Note: the PDK is modified. The flow below ran on ASAP7 with modified .lib files, in which the cells' delays, pin capacitances and power were randomly rescaled. The results are therefore not those of the original ASAP7. The other PDK files (.lef, .gds, wire RC) are unchanged.

===== src/rtl/conv_mac_engine.sv =====
// rtl/conv_mac_engine.sv - KxK signed window MAC on a single multiplier between BRAM0/1 reads and BRAM2 store
module conv_mac_engine #(
    parameter int DATA_W   = 8,
    parameter int K        = 3,
    parameter int ACC_W    = 2*DATA_W + $clog2(K*K),
    parameter int BRAM_LAT = 1,
    parameter int RELU_EN  = 0
) (
    input  logic                    i_clk,
    input  logic                    i_rst_n,
    input  logic                    i_load_req,
    input  logic [K*K*DATA_W-1:0]   i_fm_window,
    input  logic [K*K*DATA_W-1:0]   i_k_window,
    input  logic                    i_compute_conv,
    output logic                    o_ready2compute,
    output logic                    o_conv_done,
    output logic [ACC_W-1:0]        o_result,
    output logic                    o_busy
);

    localparam int N     = K*K;
    localparam int IDX_W = (N > 1) ? $clog2(N) : 1;
    localparam int RD_W  = (BRAM_LAT > 1) ? $clog2(BRAM_LAT) : 1;

    typedef enum logic [2:0] {S_IDLE, S_WAIT_RD, S_READY, S_MAC, S_DONE} state_t;

    state_t                    r_state;
    logic [RD_W-1:0]           r_rd_cnt;
    logic [IDX_W-1:0]          r_idx;
    logic signed [ACC_W-1:0]   r_acc;
    logic [N*DATA_W-1:0]       r_fm;
    logic [N*DATA_W-1:0]       r_k;
    logic                      r_ready;
    logic                      r_done;
    logic                      r_busy;
    logic [ACC_W-1:0]          r_result;

    logic signed [DATA_W-1:0]   w_fm_e;
    logic signed [DATA_W-1:0]   w_k_e;
    logic signed [2*DATA_W-1:0] w_prod;
    logic [ACC_W-1:0]           w_sum;

    assign w_fm_e = r_fm[r_idx*DATA_W +: DATA_W];
    assign w_k_e  = r_k[r_idx*DATA_W +: DATA_W];
    assign w_prod = w_fm_e * w_k_e;
    // Sign-extend the full-precision product; the accumulator width already covers the worst case.
    assign w_sum  = r_acc + {{(ACC_W-2*DATA_W){w_prod[2*DATA_W-1]}}, w_prod};

    always_ff @(posedge i_clk or negedge i_rst_n) begin
        if (!i_rst_n) begin
            r_state  <= S_IDLE;
            r_rd_cnt <= '0;
            r_idx    <= '0;
            r_acc    <= '0;
            r_fm     <= '0;
            r_k      <= '0;
            r_ready  <= 1'b0;
            r_done   <= 1'b0;
            r_busy   <= 1'b0;
            r_result <= '0;
        end else begin
            case (r_state)
                S_IDLE: begin
                    if (i_load_req) begin
                        r_state  <= S_WAIT_RD;
                        r_rd_cnt <= '0;
                        r_busy   <= 1'b1;
                    end
                end
                S_WAIT_RD: begin
                    if (!i_load_req) begin
                        r_state <= S_IDLE;
                        r_busy  <= 1'b0;
                    end else if (r_rd_cnt == RD_W'(BRAM_LAT-1)) begin
                        r_fm    <= i_fm_window;
                        r_k     <= i_k_window;
                        r_state <= S_READY;
                        r_ready <= 1'b1;
                    end else begin
                        r_rd_cnt <= r_rd_cnt + 1'b1;
                    end
                end
                S_READY: begin
                    if (i_compute_conv) begin
                        r_state <= S_MAC;
                        r_ready <= 1'b0;
                        r_acc   <= '0;
                        r_idx   <= '0;
                    end
                end
                S_MAC: begin
                    r_acc <= w_sum;
                    r_idx <= r_idx + 1'b1;
                    if (r_idx == IDX_W'(N-1)) begin
                        r_result <= (RELU_EN != 0 && w_sum[ACC_W-1]) ? '0 : w_sum;
                        r_done   <= 1'b1;
                        r_state  <= S_DONE;
                    end
                end
                S_DONE: begin
                    r_done  <= 1'b0;
                    r_busy  <= 1'b0;
                    r_state <= S_IDLE;
                end
                default: begin
                    r_state <= S_IDLE;
                    r_ready <= 1'b0;
                    r_done  <= 1'b0;
                    r_busy  <= 1'b0;
                end
            endcase
        end
    end

    assign o_ready2compute = r_ready;
    assign o_conv_done     = r_done;
    assign o_result        = r_result;
    assign o_busy          = r_busy;

endmodule


===== config.mk =====
export PLATFORM = asap7
export DESIGN_NAME = conv_mac_engine
export DESIGN_NICKNAME = d
export VERILOG_FILES = /design/src/rtl/conv_mac_engine.sv
export SDC_FILE = /design/constraint.sdc
export NUM_CORES = 1
export LEC_CHECK = 0
export BC_NLDM_LIB_FILES = /design/modified/asap7sc7p5t_AO_RVT_FF_nldm_211120.lib /design/modified/asap7sc7p5t_INVBUF_RVT_FF_nldm_220122.lib /design/modified/asap7sc7p5t_OA_RVT_FF_nldm_211120.lib /design/modified/asap7sc7p5t_SIMPLE_RVT_FF_nldm_211120.lib /design/modified/asap7sc7p5t_SEQ_RVT_FF_nldm_220123.lib
export BUFFER_PORTS_ARGS = -buffer_cell BUFx2_ASAP7_75t_R
export CELL_PAD_IN_SITES_DETAIL_PLACEMENT = 1
export CELL_PAD_IN_SITES_GLOBAL_PLACEMENT = 1
export CORE_MARGIN = 1
export CORE_UTILIZATION = 43
export CORNER = BC
export DETAILED_ROUTE_END_ITERATION = 8
export MAX_ROUTING_LAYER = M5
export PLACE_DENSITY = 0.91
export SLEW_MARGIN = 20
export SYNTH_ARGS = -nofsm -noshare
export SYNTH_HDL_FRONTEND = slang
export SYNTH_SLANG_ARGS = --single-unit

===== constraint.sdc =====
# times in ps, capacitances in fF
create_clock -name i_clk -period 890 [get_ports i_clk]
set_input_delay 178 -clock i_clk [delete_from_list [all_inputs] [get_ports i_clk]]
set_output_delay 178 -clock i_clk [all_outputs]
set_load 10 [all_outputs]

===== asap7_excerpts/config.mk =====
# Excerpt of asap7/config.mk
# A value set with ?= is a default, which the design's own settings replace.
export DONT_USE_CELLS          = *x1p*_ASAP7* *xp*_ASAP7*
export DONT_USE_CELLS          += SDF* ICG*
export MIN_ROUTING_LAYER       ?= M2
export MIN_CLK_ROUTING_LAYER   ?= M4
export MAX_ROUTING_LAYER       ?= M7

===== asap7_excerpts/tech.lef =====
# Excerpt of asap7/lef/asap7_tech_1x_201209.lef
LAYER M1
  TYPE ROUTING ;
  DIRECTION VERTICAL ;
  PITCH 0.036 ;
  WIDTH 0.018 ;
END M1
LAYER M2
  TYPE ROUTING ;
  DIRECTION HORIZONTAL ;
  WIDTH 0.018 ;
  PITCH 0.045 0.036 ;
END M2
LAYER M3
  TYPE ROUTING ;
  DIRECTION VERTICAL ;
  PITCH 0.036 ;
  WIDTH 0.018 ;
END M3
LAYER M4
  TYPE ROUTING ;
  DIRECTION HORIZONTAL ;
  PITCH 0.048 ;
  WIDTH 0.024 ;
END M4
LAYER M5
  TYPE ROUTING ;
  DIRECTION VERTICAL ;
  PITCH 0.048 ;
  WIDTH 0.024 ;
END M5
LAYER M6
  TYPE ROUTING ;
  DIRECTION HORIZONTAL ;
  PITCH 0.064 ;
  WIDTH 0.032 ;
END M6
LAYER M7
  TYPE ROUTING ;
  DIRECTION VERTICAL ;
  PITCH 0.064 ;
  WIDTH 0.032 ;
  TYPE ROUTING ;
  DIRECTION VERTICAL ;
END M7
# Excerpt of asap7/lef/asap7sc7p5t_28_R_1x_220121a.lef
SITE asap7sc7p5t
  CLASS CORE ;
  SIZE 0.054 BY 0.270 ;
END asap7sc7p5t

===== asap7_excerpts/setRC.tcl =====
# Excerpt of asap7/setRC.tcl
# kohm/um and fF/um, for estimates until the routed wires are extracted.
set_layer_rc -layer M2 -resistance 4.62311E-02 -capacitance 1.84542E-01
set_layer_rc -layer M3 -resistance 3.63251E-02 -capacitance 1.53955E-01
set_layer_rc -layer M4 -resistance 2.03083E-02 -capacitance 1.89434E-01
set_layer_rc -layer M5 -resistance 1.93005E-02 -capacitance 1.71593E-01
set_layer_rc -layer M6 -resistance 1.18619E-02 -capacitance 1.76146E-01
set_layer_rc -layer M7 -resistance 1.25311E-02 -capacitance 1.47030E-01
set_wire_rc -signal -resistance 3.23151E-02 -capacitance 1.73323E-01
set_wire_rc -clock -resistance 5.13971E-02 -capacitance 1.44549E-01

===== asap7_excerpts/modified/cells.lib =====
/* modified .lib: these are not the original PDK's values */
/* An excerpt, not the whole library; the values are the modified ones that the flow read. Cells:
   for some kinds of gate, the type with the most instances after synthesis (run 1). It also covers
   part of the worst setup path after synthesis (run 1). Some of that path's arcs have their delay
   table, with only the index points near the path's slews and loads. Of an arc's conditions, only
   those that set its delay on the path are kept. Further tables are examples, with their first few
   index points only. Units and nominal conditions, the same in each file, are given once.
   Everything else is left out. */
/* /design/modified/asap7sc7p5t_AO_RVT_FF_nldm_211120.lib (modified) */
library (asap7sc7p5t_AO_RVT_FF_nldm_211120) {
  delay_model : table_lookup;
  capacitive_load_unit (1,ff);
  leakage_power_unit : "1pW";
  time_unit : "1ps";
  voltage_unit : "1V";
  nom_voltage : 0.77;
  lu_table_template (delay_template_7x7_x1) {
    variable_1 : input_net_transition;
    variable_2 : total_output_net_capacitance;
  }
  power_lut_template (power_template_7x7_x1) {
    variable_1 : input_transition_time;
    variable_2 : total_output_net_capacitance;
  }
  cell (AO21x1_ASAP7_75t_R) {
    area : 0.08748;
    leakage_power () {
      value : 84.4756;
    }
    pin (Y) {
      direction : output;
      function : "(A1 * A2) + (B)";
      internal_power () {
        related_pin : "B";
        when : "(!A1 * !A2)";
        rise_power (power_template_7x7_x1) {
          index_1 ("5, 10");
          index_2 ("0.72, 1.44, 2.88");
          values ( \
            "0.199301, 0.208677, 0.216808", \
            "0.189731, 0.197446, 0.205862" \
          );
        }
      }
    }
    pin (A1) {
      direction : input;
      capacitance : 0.545607;
      rise_capacitance : 0.545607;
      fall_capacitance : 0.538205;
    }
    pin (A2) {
      direction : input;
      capacitance : 0.558072;
      rise_capacitance : 0.558072;
      fall_capacitance : 0.557921;
    }
    pin (B) {
      direction : input;
      capacitance : 0.558327;
      rise_capacitance : 0.5516;
      fall_capacitance : 0.558327;
    }
  }
  cell (AO32x1_ASAP7_75t_R) {
    area : 0.11664;
    pin (Y) {
      direction : output;
      function : "(A1 * A2 * A3) + (B1 * B2)";
      timing () {
        related_pin : "A3";
        timing_sense : positive_unate;
        timing_type : combinational;
        when : "(A1 * A2 * B1 * !B2)";
        cell_fall (delay_template_7x7_x1) {
          index_1 ("5, 10, 20");
          index_2 ("0.72, 1.44, 2.88");
          values ( \
            "32.4941, 36.175, 42.2902", \
            "34.2488, 37.9378, 44.0833", \
            "37.8391, 41.5291, 47.6621" \
          );
        }
      }
    }
    pin (A1) {
      direction : input;
      capacitance : 0.489221;
      rise_capacitance : 0.484909;
      fall_capacitance : 0.489221;
    }
    pin (A2) {
      direction : input;
      capacitance : 0.413369;
      rise_capacitance : 0.413369;
      fall_capacitance : 0.410421;
    }
    pin (A3) {
      direction : input;
      capacitance : 0.455354;
      rise_capacitance : 0.455354;
      fall_capacitance : 0.452172;
    }
    pin (B1) {
      direction : input;
      capacitance : 0.4276;
      rise_capacitance : 0.42694;
      fall_capacitance : 0.4276;
    }
    pin (B2) {
      direction : input;
      capacitance : 0.389918;
      rise_capacitance : 0.389918;
      fall_capacitance : 0.3854;
    }
  }
}
/* /design/modified/asap7sc7p5t_INVBUF_RVT_FF_nldm_220122.lib (modified) */
library (asap7sc7p5t_INVBUF_RVT_FF_nldm_211120) {
  lu_table_template (delay_template_7x7_x1) {
    variable_1 : input_net_transition;
    variable_2 : total_output_net_capacitance;
  }
  cell (BUFx2_ASAP7_75t_R) {
    area : 0.0729;
    leakage_power () {
      value : 72.1922;
    }
    pin (Y) {
      direction : output;
      function : "A";
    }
    pin (A) {
      direction : input;
      capacitance : 0.727073;
      rise_capacitance : 0.727073;
      fall_capacitance : 0.72665;
    }
  }
  cell (BUFx3_ASAP7_75t_R) {
    area : 0.08748;
    pin (Y) {
      direction : output;
      function : "A";
      timing () {
        related_pin : "A";
        timing_sense : positive_unate;
        timing_type : combinational;
        cell_rise (delay_template_7x7_x1) {
          index_1 ("10, 20");
          index_2 ("2.88, 5.76");
          values ( \
            "15.3687, 18.371", \
            "18.1948, 21.2102" \
          );
        }
      }
    }
    pin (A) {
      direction : input;
      capacitance : 0.873826;
      rise_capacitance : 0.873641;
      fall_capacitance : 0.873826;
    }
  }
  cell (INVx1_ASAP7_75t_R) {
    area : 0.04374;
    leakage_power () {
      value : 23.8098;
    }
    pin (Y) {
      direction : output;
      function : "!A";
      timing () {
        related_pin : "A";
        timing_sense : negative_unate;
        timing_type : combinational;
        cell_rise (delay_template_7x7_x1) {
          index_1 ("5, 10, 20");
          index_2 ("0.72, 1.44, 2.88");
          values ( \
            "5.61139, 7.74504, 11.9231", \
            "7.20825, 9.56193, 13.7211", \
            "9.46811, 12.5945, 17.521" \
          );
        }
      }
    }
    pin (A) {
      direction : input;
      capacitance : 0.670042;
      rise_capacitance : 0.670004;
      fall_capacitance : 0.670042;
    }
  }
}
/* /design/modified/asap7sc7p5t_OA_RVT_FF_nldm_211120.lib (modified) */
library (asap7sc7p5t_OA_RVT_FF_nldm_211120) {
  lu_table_template (delay_template_7x7_x1) {
    variable_1 : input_net_transition;
    variable_2 : total_output_net_capacitance;
  }
  cell (OA211x2_ASAP7_75t_R) {
    area : 0.11664;
    leakage_power () {
      value : 87.896;
    }
    pin (Y) {
      direction : output;
      function : "(A1 * B * C) + (A2 * B * C)";
      timing () {
        related_pin : "C";
        timing_sense : positive_unate;
        timing_type : combinational;
        when : "(A1 * !A2 * B)";
        cell_rise (delay_template_7x7_x1) {
          index_1 ("5, 10, 20, 40");
          index_2 ("1.44, 2.88");
          values ( \
            "26.4404, 30.215", \
            "27.4644, 31.2384", \
            "29.2439, 32.9982", \
            "32.0062, 35.8387" \
          );
        }
      }
    }
    pin (A1) {
      direction : input;
      capacitance : 0.459991;
      rise_capacitance : 0.456143;
      fall_capacitance : 0.459991;
    }
    pin (A2) {
      direction : input;
      capacitance : 0.484856;
      rise_capacitance : 0.484557;
      fall_capacitance : 0.484856;
    }
    pin (B) {
      direction : input;
      capacitance : 0.371464;
      rise_capacitance : 0.371464;
      fall_capacitance : 0.365747;
    }
    pin (C) {
      direction : input;
      capacitance : 0.380172;
      rise_capacitance : 0.380172;
      fall_capacitance : 0.373271;
    }
  }
}
/* /design/modified/asap7sc7p5t_SIMPLE_RVT_FF_nldm_211120.lib (modified) */
library (asap7sc7p5t_SIMPLE_RVT_FF_nldm_250407) {
  lu_table_template (delay_template_7x7) {
    variable_1 : input_net_transition;
    variable_2 : total_output_net_capacitance;
  }
  power_lut_template (power_template_7x7) {
    variable_1 : input_transition_time;
    variable_2 : total_output_net_capacitance;
  }
  cell (AND2x2_ASAP7_75t_R) {
    area : 0.08748;
    cell_leakage_power : 95.0451;
    leakage_power () {
      value : 95.0451;
    }
    pin (Y) {
      direction : output;
      function : "(A * B)";
      timing () {
        related_pin : "A";
        timing_sense : positive_unate;
        timing_type : combinational;
        cell_fall (delay_template_7x7) {
          index_1 ("20, 40");
          index_2 ("1.44, 2.88");
          values ( \
            "30.7143, 34.2133", \
            "38.8765, 42.5298" \
          );
        }
      }
    }
    pin (A) {
      direction : input;
      capacitance : 0.593803;
      rise_capacitance : 0.593803;
      fall_capacitance : 0.581948;
    }
    pin (B) {
      direction : input;
      capacitance : 0.605862;
      rise_capacitance : 0.604946;
      fall_capacitance : 0.605862;
    }
  }
  cell (FAx1_ASAP7_75t_R) {
    area : 0.20412;
    cell_leakage_power : 117.798;
    leakage_power () {
      value : 117.798;
    }
    pin (CON) {
      direction : output;
      function : "(!A * !B) + (!A * !CI) + (!B * !CI)";
    }
    pin (SN) {
      direction : output;
      function : "(A * B * !CI) + (A * !B * CI) + (!A * B * CI) + (!A * !B * !CI)";
    }
    pin (A) {
      direction : input;
      capacitance : 2.16588;
      rise_capacitance : 2.16588;
      fall_capacitance : 2.16388;
    }
    pin (B) {
      direction : input;
      capacitance : 2.3765;
      rise_capacitance : 2.37303;
      fall_capacitance : 2.3765;
    }
    pin (CI) {
      direction : input;
      capacitance : 1.75037;
      rise_capacitance : 1.74798;
      fall_capacitance : 1.75037;
    }
  }
  cell (MAJx2_ASAP7_75t_R) {
    area : 0.13122;
    pin (Y) {
      direction : output;
      function : "(A * B) + (A * C) + (B * C)";
      timing () {
        related_pin : "C";
        timing_sense : positive_unate;
        timing_type : combinational;
        when : "(A * !B)";
        cell_rise (delay_template_7x7) {
          index_1 ("5, 10");
          index_2 ("1.44, 2.88, 5.76");
          values ( \
            "14.2376, 16.3858, 20.0512", \
            "15.1463, 17.2932, 20.962" \
          );
        }
      }
    }
    pin (A) {
      direction : input;
      capacitance : 0.699694;
      rise_capacitance : 0.699694;
      fall_capacitance : 0.69937;
    }
    pin (B) {
      direction : input;
      capacitance : 1.32574;
      rise_capacitance : 1.31403;
      fall_capacitance : 1.32574;
    }
    pin (C) {
      direction : input;
      capacitance : 1.14168;
      rise_capacitance : 1.13898;
      fall_capacitance : 1.14168;
    }
  }
  cell (NAND2x1_ASAP7_75t_R) {
    area : 0.08748;
    cell_leakage_power : 64.9903;
    leakage_power () {
      value : 64.9903;
    }
    pin (Y) {
      direction : output;
      function : "(!A) + (!B)";
      timing () {
        related_pin : "A";
        timing_sense : negative_unate;
        timing_type : combinational;
        cell_rise (delay_template_7x7) {
          index_1 ("5, 10, 20");
          index_2 ("0.72, 1.44, 2.88");
          values ( \
            "7.75494, 9.7572, 13.6493", \
            "9.39398, 11.4082, 15.3268", \
            "12.2943, 14.6909, 18.764" \
          );
        }
      }
    }
    pin (A) {
      direction : input;
      capacitance : 1.01424;
      rise_capacitance : 1.01424;
      fall_capacitance : 0.982591;
    }
    pin (B) {
      direction : input;
      capacitance : 1.01572;
      rise_capacitance : 1.0142;
      fall_capacitance : 1.01572;
    }
  }
  cell (NOR2x1_ASAP7_75t_R) {
    area : 0.08748;
    cell_leakage_power : 31.6523;
    leakage_power () {
      value : 31.6523;
    }
    pin (Y) {
      direction : output;
      function : "(!A * !B)";
      timing () {
        related_pin : "A";
        timing_sense : negative_unate;
        timing_type : combinational;
        cell_rise (delay_template_7x7) {
          index_1 ("5, 10, 20");
          index_2 ("0.72, 1.44");
          values ( \
            "8.30596, 10.6185", \
            "9.79789, 12.1842", \
            "11.72, 14.5651" \
          );
        }
      }
      internal_power () {
        related_pin : "B";
        rise_power (power_template_7x7) {
          index_1 ("5, 10");
          index_2 ("0.72, 1.44");
          values ( \
            "0.850854, 0.870518", \
            "0.828992, 0.845299" \
          );
        }
      }
    }
    pin (A) {
      direction : input;
      capacitance : 1.30733;
      rise_capacitance : 1.2633;
      fall_capacitance : 1.30733;
    }
    pin (B) {
      direction : input;
      capacitance : 1.32503;
      rise_capacitance : 1.32503;
      fall_capacitance : 1.32268;
    }
  }
  cell (OR2x2_ASAP7_75t_R) {
    area : 0.08748;
    pin (Y) {
      direction : output;
      function : "(A) + (B)";
      timing () {
        related_pin : "B";
        timing_sense : positive_unate;
        timing_type : combinational;
        cell_rise (delay_template_7x7) {
          index_1 ("5, 10, 20");
          index_2 ("1.44, 2.88");
          values ( \
            "11.089, 13.0161", \
            "12.3353, 14.2587", \
            "14.6118, 16.533" \
          );
        }
      }
    }
    pin (A) {
      direction : input;
      capacitance : 0.585601;
      rise_capacitance : 0.572741;
      fall_capacitance : 0.585601;
    }
    pin (B) {
      direction : input;
      capacitance : 0.583483;
      rise_capacitance : 0.583483;
      fall_capacitance : 0.5829;
    }
  }
  cell (OR3x1_ASAP7_75t_R) {
    area : 0.08748;
    cell_leakage_power : 77.1751;
    leakage_power () {
      value : 77.1751;
    }
    pin (Y) {
      direction : output;
      function : "(A) + (B) + (C)";
    }
    pin (A) {
      direction : input;
      capacitance : 0.666769;
      rise_capacitance : 0.666769;
      fall_capacitance : 0.665516;
    }
    pin (B) {
      direction : input;
      capacitance : 0.625451;
      rise_capacitance : 0.613489;
      fall_capacitance : 0.625451;
    }
    pin (C) {
      direction : input;
      capacitance : 0.659193;
      rise_capacitance : 0.645826;
      fall_capacitance : 0.659193;
    }
  }
  cell (TIEHIx1_ASAP7_75t_R) {
    area : 0.04374;
    cell_leakage_power : 0.873494;
    leakage_power () {
      value : 0.873494;
    }
    pin (H) {
      direction : output;
      function : "1";
    }
  }
  cell (XNOR2x2_ASAP7_75t_R) {
    area : 0.16038;
    cell_leakage_power : 80.2698;
    leakage_power () {
      value : 80.2698;
    }
    pin (Y) {
      direction : output;
      function : "(A * B) + (!A * !B)";
      timing () {
        related_pin : "A";
        timing_sense : non_unate;
        timing_type : combinational;
        cell_rise (delay_template_7x7) {
          index_1 ("5, 10, 20");
          index_2 ("1.44, 2.88, 5.76");
          values ( \
            "25.5044, 28.2933, 33.3004", \
            "26.9256, 29.7211, 34.7231", \
            "29.4129, 32.2048, 37.2198" \
          );
        }
      }
    }
    pin (A) {
      direction : input;
      capacitance : 0.984838;
      rise_capacitance : 0.979005;
      fall_capacitance : 0.984838;
    }
    pin (B) {
      direction : input;
      capacitance : 0.923049;
      rise_capacitance : 0.923049;
      fall_capacitance : 0.835577;
    }
  }
}
/* /design/modified/asap7sc7p5t_SEQ_RVT_FF_nldm_220123.lib (modified) */
library (asap7sc7p5t_SEQ_RVT_FF_nldm_220123) {
  lu_table_template (delay_template_7x7) {
    variable_1 : input_net_transition;
    variable_2 : total_output_net_capacitance;
  }
  power_lut_template (passive_power_template_7x1) {
    variable_1 : input_transition_time;
  }
  cell (DFFASRHQNx1_ASAP7_75t_R) {
    area : 0.37908;
    leakage_power () {
      value : 202.111;
    }
    pin (QN) {
      direction : output;
      function : "IQN";
      timing () {
        related_pin : "CLK";
        timing_sense : non_unate;
        timing_type : rising_edge;
        cell_fall (delay_template_7x7) {
          index_1 ("5, 10");
          index_2 ("5.76, 11.52, 23.04");
          values ( \
            "83.4571, 106.45, 147.494", \
            "85.7289, 108.721, 149.73" \
          );
        }
      }
    }
    pin (CLK) {
      direction : input;
      capacitance : 0.477994;
      rise_capacitance : 0.477994;
      fall_capacitance : 0.47781;
      internal_power () {
        when : "(!D * !RESETN * !SETN * !QN)";
        rise_power (passive_power_template_7x1) {
          index_1 ("5, 10, 20");
          values ( \
            "0.458265, 0.451634, 0.445212" \
          );
        }
      }
    }
    pin (D) {
      direction : input;
      capacitance : 0.592258;
      rise_capacitance : 0.592258;
      fall_capacitance : 0.589485;
    }
    pin (RESETN) {
      direction : input;
      capacitance : 0.762764;
      rise_capacitance : 0.762764;
      fall_capacitance : 0.760288;
    }
    pin (SETN) {
      direction : input;
      capacitance : 1.10624;
      rise_capacitance : 1.104;
      fall_capacitance : 1.10624;
    }
    ff (IQN,IQNN) {
      clear : "!SETN";
      clocked_on : "CLK";
      next_state : "!D";
      preset : "!RESETN";
    }
  }
}

The following results are with the modified .lib, not the original.
Word level (Yosys, flattened, before mapping)

Index checks and enable logic that the tools add are counted.

Add/sub/neg operators: 3
Multiply operators: 1
Divide/modulo/power cells: 0
$lt $le $gt $ge: 0
Equality and inequality tests: 12
Shift-type cells: 2
Muxes and demuxes: 23
Bitwise gates (word level): 4
Reduce and logical (&&, ||, !) cells: 14

Operators with widths:

| cell                | number |
|---|---|
| $shiftx 72x8->8     | 2 |
| $pmux 20 s2         | 1 |
| $add 20x20->20      | 1 |
| $mux 20             | 1 |
| $mul 8x8->16        | 1 |
| $mux 3              | 5 |
| $ne 2x2->1 const B  | 6 |
| $pmux 3 s4          | 1 |
| $mux 1              | 9 |
| $reduce_and 3->1    | 3 |
| $pmux 4 s2          | 1 |
| $reduce_and 4->1    | 2 |
| $eq 3x2->1 const B  | 2 |
| $pmux 1 s3          | 2 |
| $reduce_and 2->1    | 3 |
| $reduce_or 3->1     | 2 |
| $add 4x1->4 const B | 1 |
| $eq 4x4->1 const B  | 1 |
| $mux 4              | 1 |
| $not 1->1           | 4 |
| $pmux 1 s2          | 2 |
| $reduce_bool 2->1   | 2 |
| $eq 3x1->1 const B  | 1 |
| $eq 3x3->1 const B  | 1 |
| 4 further kinds     | 4 |

Register bits: 195
Latch bits: 0
Bits in writable memories: 0
Memory bits (read-only): 0
Bits of input ports: 148
Output and inout bits: 23
Word-level logic and storage cells: 69
Memories: 0

Longest topological paths before layout

Gate-level depths: netlist (run 1).

Depth in word-level cells: 4
Depth in mapped cells: 35
Gate-level depth less buffers: 29

Worst setup path after synthesis (run 1)

No wires, ideal clock.

Path type: flip-flop to flip-flop
Start: register r_idx[0]
End: register r_acc[19]
Setup time: 22.5 ps
Data arrival time: 959.8 ps
Data required time: 867.5 ps
Setup slack: -92.3 ps
Cell stages (with the launch flop): 35
Buffers on the path: 8
Clock period less this slack: 982.3 ps
Path through: DFFASRHQNx1 -> BUFx3 -> BUFx2 -> BUFx2 -> BUFx2 -> BUFx2 -> BUFx2 -> OA211x2 -> OR3x1 -> AO32x1 -> BUFx2 -> AND2x2 -> XNOR2x2 -> FAx1 -> XNOR2x2 -> XOR2x2 -> AND2x2 -> FAx1 -> INVx1 -> FAx1 -> MAJx2 -> MAJx2 -> MAJx2 -> MAJx2 -> MAJx2 -> MAJx2 -> MAJx2 -> OR2x2 -> AND5x1 -> OA211x2 -> BUFx3 -> AND4x1 -> AND4x2 -> OA211x2 -> AO221x2

Word-level cells in the longest chain between the ends: 4
Elaborated cells between the ends (all ways): 5
Those cells by class: add/sub (1); mul (1); shift (2); mux (1)

Ends and longest elaborated chain:

| item                               | line   | RTL |
|---|---|---|
| start, declared                    | 29     | `logic [IDX_W-1:0] r_idx;` |
| start signal, assigned             | 93     | `r_idx <= r_idx + 1'b1;` |
| $shiftx 72x8->8 (on tied branches) | 43, 44 |  |
| $mul 8x8->16 (*)                   | 45     | `assign w_prod = w_fm_e * w_k_e;` |
| $add 20x20->20 (*)                 | 47     | `assign w_sum = r_acc + {{(ACC_W-2*DATA_W){w_prod[2*DATA_W-1]}}, w_prod};` |
| $pmux 20 s2 (*)                    | 62     | `case (r_state)` |
| end signal, assigned               | 92     | `r_acc <= w_sum;` |
| end, declared                      | 30     | `logic signed [ACC_W-1:0] r_acc;` |

Mark *: on every way between the ends. The rest lies on a longest branch, timed or not.
A chain may end at the register's enable or synchronous reset.

Final worst setup path (run 1)

Ends and elaborated chain as after synthesis.

The excerpt's cells in the synthesized netlist (run 1)

Instances and area:

| library cell                  | number | area (um^2) |
|---|---|---|
| DFFASRHQNx1                   | 194    | 73.542 |
| AO21x1                        | 182    | 15.921 |
| INVx1                         | 179    | 7.829 |
| NOR2x1                        | 162    | 14.172 |
| NAND2x1                       | 89     | 7.786 |
| BUFx2                         | 74     | 5.395 |
| AND2x2                        | 64     | 5.599 |
| OA211x2                       | 61     | 7.115 |
| FAx1                          | 52     | 10.614 |
| XNOR2x2                       | 48     | 7.698 |
| OR3x1                         | 36     | 3.149 |
| MAJx2                         | 30     | 3.937 |
| AO32x1                        | 18     | 2.100 |
| BUFx3                         | 8      | 0.700 |
| OR2x2                         | 8      | 0.700 |
| TIEHIx1                       | 1      | 0.044 |
| types not in the excerpt (33) | 142    | 17.890 |
| all cells                     | 1348   | 184.189 |

Slew, load and delay along the worst setup path after synthesis (run 1)

No wires, ideal clock.

Path type: flip-flop to flip-flop
Launch clock arrival: 0.0 ps

Arcs:

| library cell      | arc       | transitions  | input slew (ps) | fanout | load capacitance (fF) | arc delay (ps) |
|---|---|---|---|---|---|---|
| DFFASRHQNx1       | CLK -> QN | rise -> fall | 0.0             | 6      | 6.07                  | 82.4 |
| BUFx3             | A -> Y    | fall -> fall | 62.0            | 10     | 8.61                  | 33.5 |
| BUFx2             | A -> Y    | fall -> fall | 19.6            | 10     | 6.59                  | 26.0 |
| BUFx2             | A -> Y    | fall -> fall | 20.2            | 10     | 7.21                  | 27.0 |
| BUFx2             | A -> Y    | fall -> fall | 21.8            | 10     | 7.21                  | 27.4 |
| BUFx2             | A -> Y    | fall -> fall | 21.8            | 10     | 9.34                  | 30.1 |
| BUFx2             | A -> Y    | fall -> fall | 27.1            | 10     | 5.82                  | 27.1 |
| OA211x2           | A2 -> Y   | fall -> fall | 18.5            | 1      | 0.63                  | 32.2 |
| OR3x1             | B -> Y    | fall -> fall | 12.0            | 1      | 0.45                  | 16.2 |
| AO32x1            | A3 -> Y   | fall -> fall | 6.0             | 1      | 0.73                  | 32.9 |
| BUFx2             | A -> Y    | fall -> fall | 13.1            | 10     | 7.59                  | 25.2 |
| AND2x2            | A -> Y    | fall -> fall | 22.6            | 1      | 0.84                  | 30.3 |
| [... 11 more ...] | -         | -            | -               | -      | -                     | - |
| MAJx2             | C -> Y    | rise -> rise | 7.6             | 2      | 2.12                  | 15.7 |
| MAJx2             | C -> Y    | rise -> rise | 9.9             | 1      | 1.14                  | 14.7 |
| MAJx2             | C -> Y    | rise -> rise | 7.8             | 2      | 2.12                  | 15.8 |
| MAJx2             | C -> Y    | rise -> rise | 10.0            | 2      | 1.60                  | 15.4 |
| OR2x2             | B -> Y    | rise -> rise | 8.7             | 1      | 0.59                  | 10.9 |
| AND5x1            | E -> Y    | rise -> rise | 6.1             | 1      | 0.38                  | 44.2 |
| OA211x2           | C -> Y    | rise -> rise | 16.1            | 1      | 0.87                  | 27.1 |
| BUFx3             | A -> Y    | rise -> rise | 11.3            | 7      | 4.36                  | 17.3 |
| AND4x1            | D -> Y    | rise -> rise | 12.5            | 2      | 1.19                  | 37.6 |
| AND4x2            | B -> Y    | rise -> rise | 22.0            | 4      | 3.85                  | 51.9 |
| OA211x2           | A1 -> Y   | rise -> rise | 31.4            | 1      | 0.46                  | 31.6 |
| AO221x2           | C -> Y    | rise -> rise | 11.4            | 1      | 0.59                  | 24.4 |

Data arrival time: 959.8 ps
Data required time: 867.5 ps
Setup slack: -92.3 ps

The following results are with the modified .lib, not the original.
==> results of run 1 <==
## cells by family after synthesis
| kind of cell | Yosys count |
|---|---|
| xor gates and xnor gates | 62 |
| and+or+nand+nor | 406 |
| adders and majority gates | 82 |
| buffers and inverters | 269 |
| other | 1 |
| AOI/OAI and AO/OA | 334 |
| DFF | 194 |
## cells in the mapped netlist, drive strengths merged, types with 10 or more instances
library cell / count / share of area (%)
OR3: 36 / 1.7
FA: 52 / 5.8
DFFASRHQN: 194 / 40
AO21: 183 / 8.7
INV: 183 / 4.4
OAI21: 13 / 0.82
XNOR2: 52 / 4.6
OA21: 20 / 1.1
XOR2: 10 / 0.88
NAND2: 91 / 4.4
OA211: 61 / 3.9
MAJ: 30 / 2.1
AO32: 18 / 1.1
AND2: 65 / 3.1
NOR2: 162 / 7.7
AND3: 26 / 1.3
BUF: 86 / 3.6
## flip-flops by register name, indices dropped and copies added, names as in the netlist
name / flops
o_busy: 1
o_conv_done: 1
o_ready2compute: 1
o_result: 20
r_acc: 20
r_fm: 72
r_idx: 4
r_k: 72
r_state: 3
## how the worst max path moves through the flow
stage	endpoint	slack [ps]
global route	r_acc[19]	-0.07
global placement	r_acc[19]	31
floorplan	r_acc[19]	-20
detailed placement	r_acc[19]	11
finish	r_acc[19]	17
CTS	r_acc[19]	3
## layer usage
metal	part of all wire, %	vias up
M1	-	4753
M2	35	7312
M3	53	747
M4	8.7	125
M5	3.3	0
M6	0	0
M7	0	-
## timing repair
item                       in CTS  in global routing
gates resized for setup         0                  6
setup endpoints to repair       0                  6
hold buffers                    0                  0
setup buffers                   0                  7
## per-stage QoR
step | cells | utilization [%] | setup TNS [ps] | hold WS [ps]
floorplan | 1541 | - | -36.9 | 54.6
global placement | 1811 | 48.8 | 0 | 56.2
detailed placement | 1811 | 48.8 | 0 | 57.3
CTS | 1843 | 50.1 | 0 | 58.0
global route | 1851 | 50.4 | -0.0746 | 60.1
finish | 1851 | 50.4 | 0 | 58.6
## final cells by class
cell class              instances  area share, %
clock inverters                13          0.792
well taps                     152           2.08
multi-input cells             884           45.2
flip-flops and latches        194           34.4
repair buffers                212           7.91
tie cells                     194           3.97
inverters                     183           3.80
clock buffers                  19           1.84
## cell usage in the layout (no fill, tap or decap), drive strengths merged, types with 30 or more instances in the layout
master     instances
TIEHI            194
INV              194
AND2              65
NAND2             91
XNOR2             52
MAJ               30
AO21             183
DFFASRHQN        194
OR3               36
FA                52
BUF              231
OA211             61
NOR2             162
==> impl_summary.log, run 1 <==
[metrics] result of the run: finished, final reports clean
[metrics] total M4 wirelength after detailed routing: 362 microns
[metrics] clock root buffer master: BUFx4_ASAP7_75t_R
[metrics] total wirelength of the detailed-routed design: roughly 4.1 mm
[metrics] Routed M2 length: approximately 1.4 mm
[metrics] endpoint of the worst register-to-register path: r_acc[19]
[metrics] all-layer global routing usage: ~13%
[metrics] Max Cap Viol: 0
[metrics] x dimension of the die: between 20 and 25 microns
[metrics] cell type of the slowest stage on the worst timing path: DFFASRHQNx1_ASAP7_75t_R
[metrics] Post-Route Skew: 17.2 ps
[metrics] startpoint type of the worst setup path: register
[metrics] number of warnings reported in the yosys synthesis log: 1
[metrics] cell seen most often among critical-path stages: MAJx2_ASAP7_75t_R
[metrics] global route overflow: 0
[metrics] number of failing setup endpoints in the final timing report: 0
[metrics] Filler Cells Inserted: 2835
[metrics] upper clock frequency limit: roughly 1.1 GHz
[metrics] Final Hold Viols: 0
[metrics] M3 routing resource usage after global routing: between 20% and 30%
[metrics] # diodes: 0
[metrics] flop2flop setup slack: around 17 ps
[metrics] Slowest Stage Delay on Critical Path: 67 ps
[metrics] GR peak layer: M2
[metrics] distinct cell type count after synthesis: 49
[metrics] worst reg-to-reg path cell count: 30
[metrics] WL per Instance: about 2.2 microns
[metrics] area of the multi-input gates: between 90 and 100 sq um
[metrics] number of slew-limit violations in the final report: 0
[metrics] First DRT Iteration DRCs: 402
[metrics] area after detailed placement: approximately 210 sq um
[metrics] mean cell area of the mapped netlist: between 0.1 and 0.15 sq um
[metrics] top flip-flop cell by instance count after synthesis: DFFASRHQNx1_ASAP7_75t_R
[metrics] slew margin rel.: roughly an eighth
[metrics] Max Buffers Root-to-Sink: 2
[metrics] startpoint of the lowest-slack register-to-register path: r_idx[0]
[metrics] end point of the worst hold path: r_acc[1]
[metrics] clock period minus worst slack: 873 ps
[metrics] share of async-settable or async-resettable flops after synthesis: 100%
[metrics] M2 demand-to-capacity share in global routing: 22.0%
[metrics] clock tree from TritonCTS: done
[metrics] fraction of final layout cells sized beyond drive strength 1: between 20 and 30%
[metrics] overall die area: just over 500 sq um
[metrics] ports placed on the boundary: between 150 and 200
[metrics] area inside the core boundary: 423 sq um
[metrics] first element of the critical path: r_idx[0]
[metrics] number of buffers created by CTS: 17
[metrics] summed area of non-filler cells in the final layout: 213 sq um
[metrics] data arrival time at the worst-slack endpoint: just over 900 ps
[metrics] final weighted congestion in routability-driven placement: approximately 0.64
[metrics] Skew-Pair Late Insertion Delay: between 80 and 90 ps
[metrics] number of input and output port buffers inserted: 170
[metrics] Cells on Worst Hold Path: 1
[metrics] final cycle utilization of the critical path: a little under 100%
[metrics] M4 capacity usage during global routing: under 10%
[metrics] kind of end point of the critical path: register
[metrics] class of the tightest hold or removal check: reg -> reg
[metrics] setup slack after placement: between 10 and 15 ps
[metrics] highest fanout seen on the critical path: 34
[metrics] estimated wirelength of the detail-placed design: around 3.2 mm
[metrics] maximum number of pins on one net before global-route repair: ~130
[metrics] hold path start: r_acc[1]
[metrics] M3 wire len: approximately 2.2 mm
[metrics] path length in cells of the critical path: 30
[metrics] effective utilization at floorplan: a little over two fifths
[metrics] FF/Latch Area: around 74 sq um
[metrics] Tightest Pin Transition: between 200 and 300 ps
[metrics] floorplan row count: 76
[metrics] post-route antenna net violation count: 0
[metrics] first-pass GRT wire length: around 6.5 mm
[metrics] post-route worst setup slack: 17.4 ps
[metrics] H-tree lvl count: 4
[metrics] sequential element share of the synthesized area: approximately two fifths
[metrics] register clock-pin slew on the reported worst setup and hold paths: between 15 and 20 ps
[metrics] Netlist Area Pre-Place: around 180 sq um
[metrics] simple-gate share of the synthesized area: a little under 20%
[metrics] post-synthesis adder-cell area fraction: 7.90%
[metrics] WS Path Type: reg -> reg
[metrics] DRC: 0
[metrics] area fraction in compound gates after synthesis: a little under a fifth
[metrics] register bit total from synthesis: approximately 190
[metrics] Gate Count Post-Synth: roughly 1300
[metrics] Die Y-Extent: 22.7 microns
[metrics] main combinational cell family by area after synthesis: simple AND/OR/NAND/NOR gates
[metrics] relative area change from synthesis to final layout: 15.9%
[metrics] final net count: between 1500 and 2000
[metrics] vias per std cell: between 6 and 7
[metrics] xor and xnor area share after synthesis: 5.44%
[metrics] count of vias placed by the detailed router: between 10000 and 15000
[metrics] combined buffer and inverter count along the critical path: 4
[metrics] crit-path leading delay family: simple AND/OR/NAND/NOR gates
[metrics] vias in the first global route: between 10000 and 15000
[metrics] CTS Sinks: 194
[metrics] Pre-antenna DRT Iters: 4
[metrics] Req. time, crit path: ~950 ps
Power of run 1 is not shown: default switching activity piles up to over one toggle a cycle in this logic, so the estimate is an artifact.
==> run 2, diff against run 1 <==
==> constraint.sdc (replaced) <==
# times in ps, capacitances in fF
create_clock -name i_clk -period 890 [get_ports i_clk]
set_input_delay 133.5 -clock i_clk [delete_from_list [all_inputs] [get_ports i_clk]]
set_output_delay 133.5 -clock i_clk [all_outputs]
set_load 10 [all_outputs]
The following results are with the modified .lib, not the original.
==> impl_summary.log, run 2 (synthesis results as in run 1) <==
[metrics] vias per std cell: about 7.0
[metrics] GR peak layer: M3
[metrics] Slowest Stage Delay on Critical Path: 68 ps
[metrics] M2 demand-to-capacity share in global routing: 21.6%
[metrics] clock tree from TritonCTS: done
[metrics] total wirelength of the detailed-routed design: around 4.2 mm
[metrics] M3 routing resource usage after global routing: a little over a fifth
[metrics] number of input and output port buffers inserted: 170
[metrics] register clock-pin slew on the reported worst setup and hold paths: roughly 19 ps
[metrics] maximum number of pins on one net before global-route repair: between 100 and 150
[metrics] final cycle utilization of the critical path: slightly below 100%
[metrics] slew margin rel.: between 20% and 30%
[metrics] overall die area: between 500 and 600 sq um
[metrics] result of the run: finished, final reports clean
[metrics] ports placed on the boundary: about 170
[metrics] effective utilization at floorplan: a little over two fifths
[metrics] WS Path Type: reg -> reg
[metrics] floorplan row count: between 70 and 80
[metrics] # diodes: 0
[metrics] FF/Latch Area: approximately 74 sq um
[metrics] cell seen most often among critical-path stages: MAJx2_ASAP7_75t_R
[metrics] H-tree lvl count: 4
[metrics] Max Buffers Root-to-Sink: 2
[metrics] Post-Route Skew: 13.6 ps
[metrics] fraction of final layout cells sized beyond drive strength 1: between 20 and 30%
[metrics] class of the tightest hold or removal check: in -> async
[metrics] all-layer global routing usage: around an eighth
[metrics] DRC: 0
[metrics] vias in the first global route: ~13000
[metrics] post-route antenna net violation count: 0
[metrics] number of slew-limit violations in the final report: 0
[metrics] most frequent cells in the layout: DFFASRHQNx1_ASAP7_75t_R (194), TIEHIx1_ASAP7_75t_R (194), AO21x1_ASAP7_75t_R (182)
[metrics] x dimension of the die: about 23 microns
[metrics] Req. time, crit path: around 940 ps
[metrics] Filler Cells Inserted: 2840
[metrics] relative area change from synthesis to final layout: 16.8%
[metrics] Pre-antenna DRT Iters: 4
[metrics] Skew-Pair Late Insertion Delay: a little over 80 ps
[metrics] Tightest Pin Transition: ~250 ps
[metrics] data arrival time at the worst-slack endpoint: between 900 and 1000 ps
[metrics] Final Non-Filler Cells: approximately 1900
[metrics] area of the multi-input gates: about 96 sq um
[metrics] CTS Sinks: around 190
[metrics] cell type of the slowest stage on the worst timing path: DFFASRHQNx1_ASAP7_75t_R
[metrics] area inside the core boundary: approximately 420 sq um
[metrics] final weighted congestion in routability-driven placement: ~0.64
[metrics] Max Cap Viol: 0
[metrics] kind of end point of the critical path: register
[metrics] startpoint type of the worst setup path: register
[metrics] highest fanout seen on the critical path: 32
[metrics] count of vias placed by the detailed router: around 13000
[metrics] WL per Instance: between 2 and 2.5 microns
[metrics] M4 capacity usage during global routing: 2.57%
[metrics] first-pass GRT wire length: between 6 and 7 mm
[metrics] number of failing setup endpoints in the final timing report: 0
[metrics] Final Hold Viols: 0
[metrics] First DRT Iteration DRCs: approximately 330
[metrics] final net count: 1887
[metrics] biggest registers after layout: r_fm: 72 flops, r_k: 72 flops
[metrics] estimated wirelength of the detail-placed design: approximately 3.2 mm
[metrics] placed cell count: about 1800
[metrics] number of buffers created by CTS: 17
[metrics] clock root buffer master: BUFx4_ASAP7_75t_R
[metrics] upper clock frequency limit: between 1 and 1.5 GHz
[metrics] global route overflow: 0
[metrics] clock period minus worst slack: just under 900 ps
[metrics] Die Y-Extent: ~23 microns
-- run 2: worst max-delay path: cells and delay by family (launching register included) --
kind            cells  cell delay (ps)
buf+inv             3               66
simple gates        9              273
xor+xnor            2               68
flops               1               68
fa+ha+maj          10              190
compound gates      5              169
-- run 2: metal layers --
layer	vias up	routed length (microns)	part of all wire, %
M5	0	128	3.1
M3	702	2240	54
M1	4755	-	-
M6	0	0	0
M2	7293	1440	35
M4	124	355	8.5
M7	-	0	0
-- run 2: through the flow --
step           cell area, sq um  hold slack, ps  worst slack [ps]  setup TNS (ps)  util, %
5_1_grt                     215            57.6             -8.93           -16.8     50.8
4_1_cts                     214            58.0              6.27               0     50.5
3_3_place_gp                207            56.2              31.3               0     48.8
2_1_floorplan               194            54.6             -20.3           -36.9        -
6_report                    215            58.2              15.2               0     50.8
3_5_place_dp                207            57.0              14.9               0     48.8
-- run 2: path summary, 6_finish.rpt --
kind	slack (ps)	cells after the start	start	endpoint
min in group i_clk	58	1	r_acc[1]	r_acc[1]
min	58	1	i_rst_n	r_acc[19]
max	15	29	r_idx[0]	r_acc[19]
max reg2reg	15	29	r_idx[0]	r_acc[19]
min reg2reg	58	1	r_acc[1]	r_acc[1]
max in group asynchronous	656	2	i_rst_n	r_k[49]
-- run 2: layout make-up --
class	count	share of cell area, %
multi-input cells	884	44.7
flip-flops and latches	194	34.2
repair buffers	213	7.93
tie cells	194	3.94
inverters	183	3.78
well taps	152	2.06
clock inverters	15	1.82
clock buffers	17	1.57
-- run 2: repair_timing --
| action | in CTS | in global routing |
|---|---|---|
| gates resized for setup | 0 | 8 |
| endpoints found under the setup margin | 0 | 6 |
| hold buffers | 0 | 0 |
| setup buffers | 0 | 8 |
Power of run 2 is left out for the same reason.
==> run 3, diff against run 2 <==
- CORE_UTILIZATION: 43 -> 47
- PLACE_DENSITY: 0.91 -> 0.94
- clock period: 890 -> 1010 ps (I/O delays scaled with it)
The following results are with the modified .lib, not the original.
==> impl_summary.log, run 3 (synthesis results as in run 1) <==
[metrics] result of the run: finished, final reports clean
[metrics] biggest registers after layout: r_fm: 72 flops, r_k: 72 flops
[metrics] area inside the core boundary: between 300 and 400 sq um
[metrics] CTS Sinks: 194
[metrics] Final Non-Filler Cells: 1821
[metrics] Req. time, crit path: around 1100 ps
[metrics] register clock-pin slew on the reported worst setup and hold paths: 16 ps
[metrics] class of the tightest hold or removal check: reg -> reg
[metrics] crit-path leading delay family: simple AND/OR/NAND/NOR gates
[metrics] combined buffer and inverter count along the critical path: 2
[metrics] quantity of hold-fixing buffers added after cts: 0
[metrics] # diodes: 0
[metrics] vias in the first global route: around 13000
[metrics] number of input and output port buffers inserted: 170
[metrics] summed area of non-filler cells in the final layout: 211 sq um
[metrics] x dimension of the die: 21.8 microns
[metrics] slew margin rel.: a little under a fifth
[metrics] ports placed on the boundary: around 170
[metrics] DRC: 0
[metrics] Max Cap Viol: 0
[metrics] first element of the critical path: r_idx[0]
[metrics] floorplan row count: 73
[metrics] Tightest Pin Transition: about 260 ps
[metrics] upper clock frequency limit: about 1.0 GHz
[metrics] Pre-antenna DRT Iters: 4
[metrics] global route overflow: 0
[metrics] First DRT Iteration DRCs: between 300 and 400
[metrics] H-tree lvl count: 4
[metrics] first-pass GRT wire length: around 6.5 mm
[metrics] fraction of final layout cells sized beyond drive strength 1: ~29%
[metrics] most frequent cells in the layout: DFFASRHQNx1_ASAP7_75t_R (194), TIEHIx1_ASAP7_75t_R (194), AO21x1_ASAP7_75t_R (182)
[metrics] estimated wirelength of the detail-placed design: ~3.1 mm
[metrics] WS Path Type: reg -> reg
[metrics] Final Hold Viols: 0
[metrics] critical path endpoint: r_acc[19]
[metrics] final net count: 1862
[metrics] vias per std cell: around 7
[metrics] Filler Cells Inserted: approximately 2700
[metrics] highest fanout seen on the critical path: 70
[metrics] TNS Setup: 0 ps
[metrics] final weighted congestion in routability-driven placement: between 0.6 and 0.7
[metrics] maximum number of pins on one net before global-route repair: 93
[metrics] path length in cells of the critical path: 27
[metrics] data arrival time at the worst-slack endpoint: around 1100 ps
[metrics] area after detailed placement: 204 sq um
[metrics] overall die area: around 480 sq um
[metrics] flop2flop setup slack: between 9 and 10 ps
[metrics] clock tree from TritonCTS: done
[metrics] number of failing setup endpoints in the final timing report: 0
[metrics] area of the multi-input gates: ~96 sq um
[metrics] effective utilization at floorplan: between 40% and 50%
[metrics] startpoint of the lowest-slack register-to-register path: r_idx[0]
[metrics] cell seen most often among critical-path stages: MAJx2_ASAP7_75t_R
[metrics] number of slew-limit violations in the final report: 0
[metrics] count of vias placed by the detailed router: about 13000
[metrics] post-route antenna net violation count: 0
[metrics] number of buffers created by CTS: 17
[metrics] Skew-Pair Late Insertion Delay: 84 ps
[metrics] worst reg-to-reg path cell count: 27
[metrics] final cycle utilization of the critical path: slightly below 100%
[metrics] unrepaired setup endpoints after global routing: no
[metrics] relative area change from synthesis to final layout: 14.6%
[metrics] Die Y-Extent: ~22 microns
[metrics] Slowest Stage Delay on Critical Path: 84 ps
[metrics] total wirelength of the detailed-routed design: 4.11 mm
[metrics] Max Buffers Root-to-Sink: 2
[metrics] Post-Route Skew: approximately 17 ps
[metrics] all-layer global routing usage: between 10% and 20%
[metrics] hold path start: r_acc[3]
[metrics] WL per Instance: 2.26 microns
[metrics] cell type of the slowest stage on the worst timing path: DFFASRHQNx1_ASAP7_75t_R
[metrics] clock period minus worst slack: around 1000 ps
[metrics] clock root buffer master: BUFx4_ASAP7_75t_R
[metrics] FF/Latch Area: 73.5 sq um
[metrics] endpoint of the worst register-to-register path: r_acc[19]
[metrics] placed cell count: 1786
[metrics] kind of end point of the critical path: register
[metrics] startpoint type of the worst setup path: register
-- run 3: cell count changes in the layout (fill, tap and decap cells not counted), sizes merged --
cell	previous run	this run
INV	188	192
CKINVDC	10	3
BUF	230	208
-- run 3: stage by stage --
stage                     hold WS [ps]  setup slack (ps)  utilization (%)
after CTS                         57.5              21.1             54.0
after global routing              59.0              1.34             54.2
after global placement            56.5              29.7             52.4
after floorplan                   54.6              27.7                -
after detailed placement          56.6              2.23             52.4
final                             57.4              9.06             54.2
-- run 3: worst min path at each step --
stage / end / slack (ps) / cells past startpoint
after global placement: r_acc[2] / 56 / 1
after CTS: r_acc[3] / 57 / 1
final: r_acc[3] / 57 / 1
after global routing: r_acc[3] / 59 / 1
after detailed placement: r_acc[3] / 57 / 1
after floorplan: r_acc[1] / 55 / 1
-- run 3: metal layers --
metal / GRT usage, % / wire length [microns]
M7: - / 0
M6: - / 0
M5: 2.75 / 135
M4: 2.55 / 365
M3: 23.1 / 2200
M2: 23.2 / 1400
-- run 3: repair_timing --
action | CTS | global route
endpoints found under the setup margin | 2 | 1
setup buffers | 0 | 2
resized for setup | 1 | 0
-- run 3: final cells by class --
cell class | count | share of cell area [%]
clock buffers | 20 | 2.06
clock inverters | 12 | 0.870
inverters | 183 | 3.85
multi-input cells | 884 | 45.5
flip-flops and latches | 194 | 34.8
well taps | 146 | 2.02
tie cells | 194 | 4.02
repair buffers | 188 | 6.88
Power of run 3 is left out for the same reason.
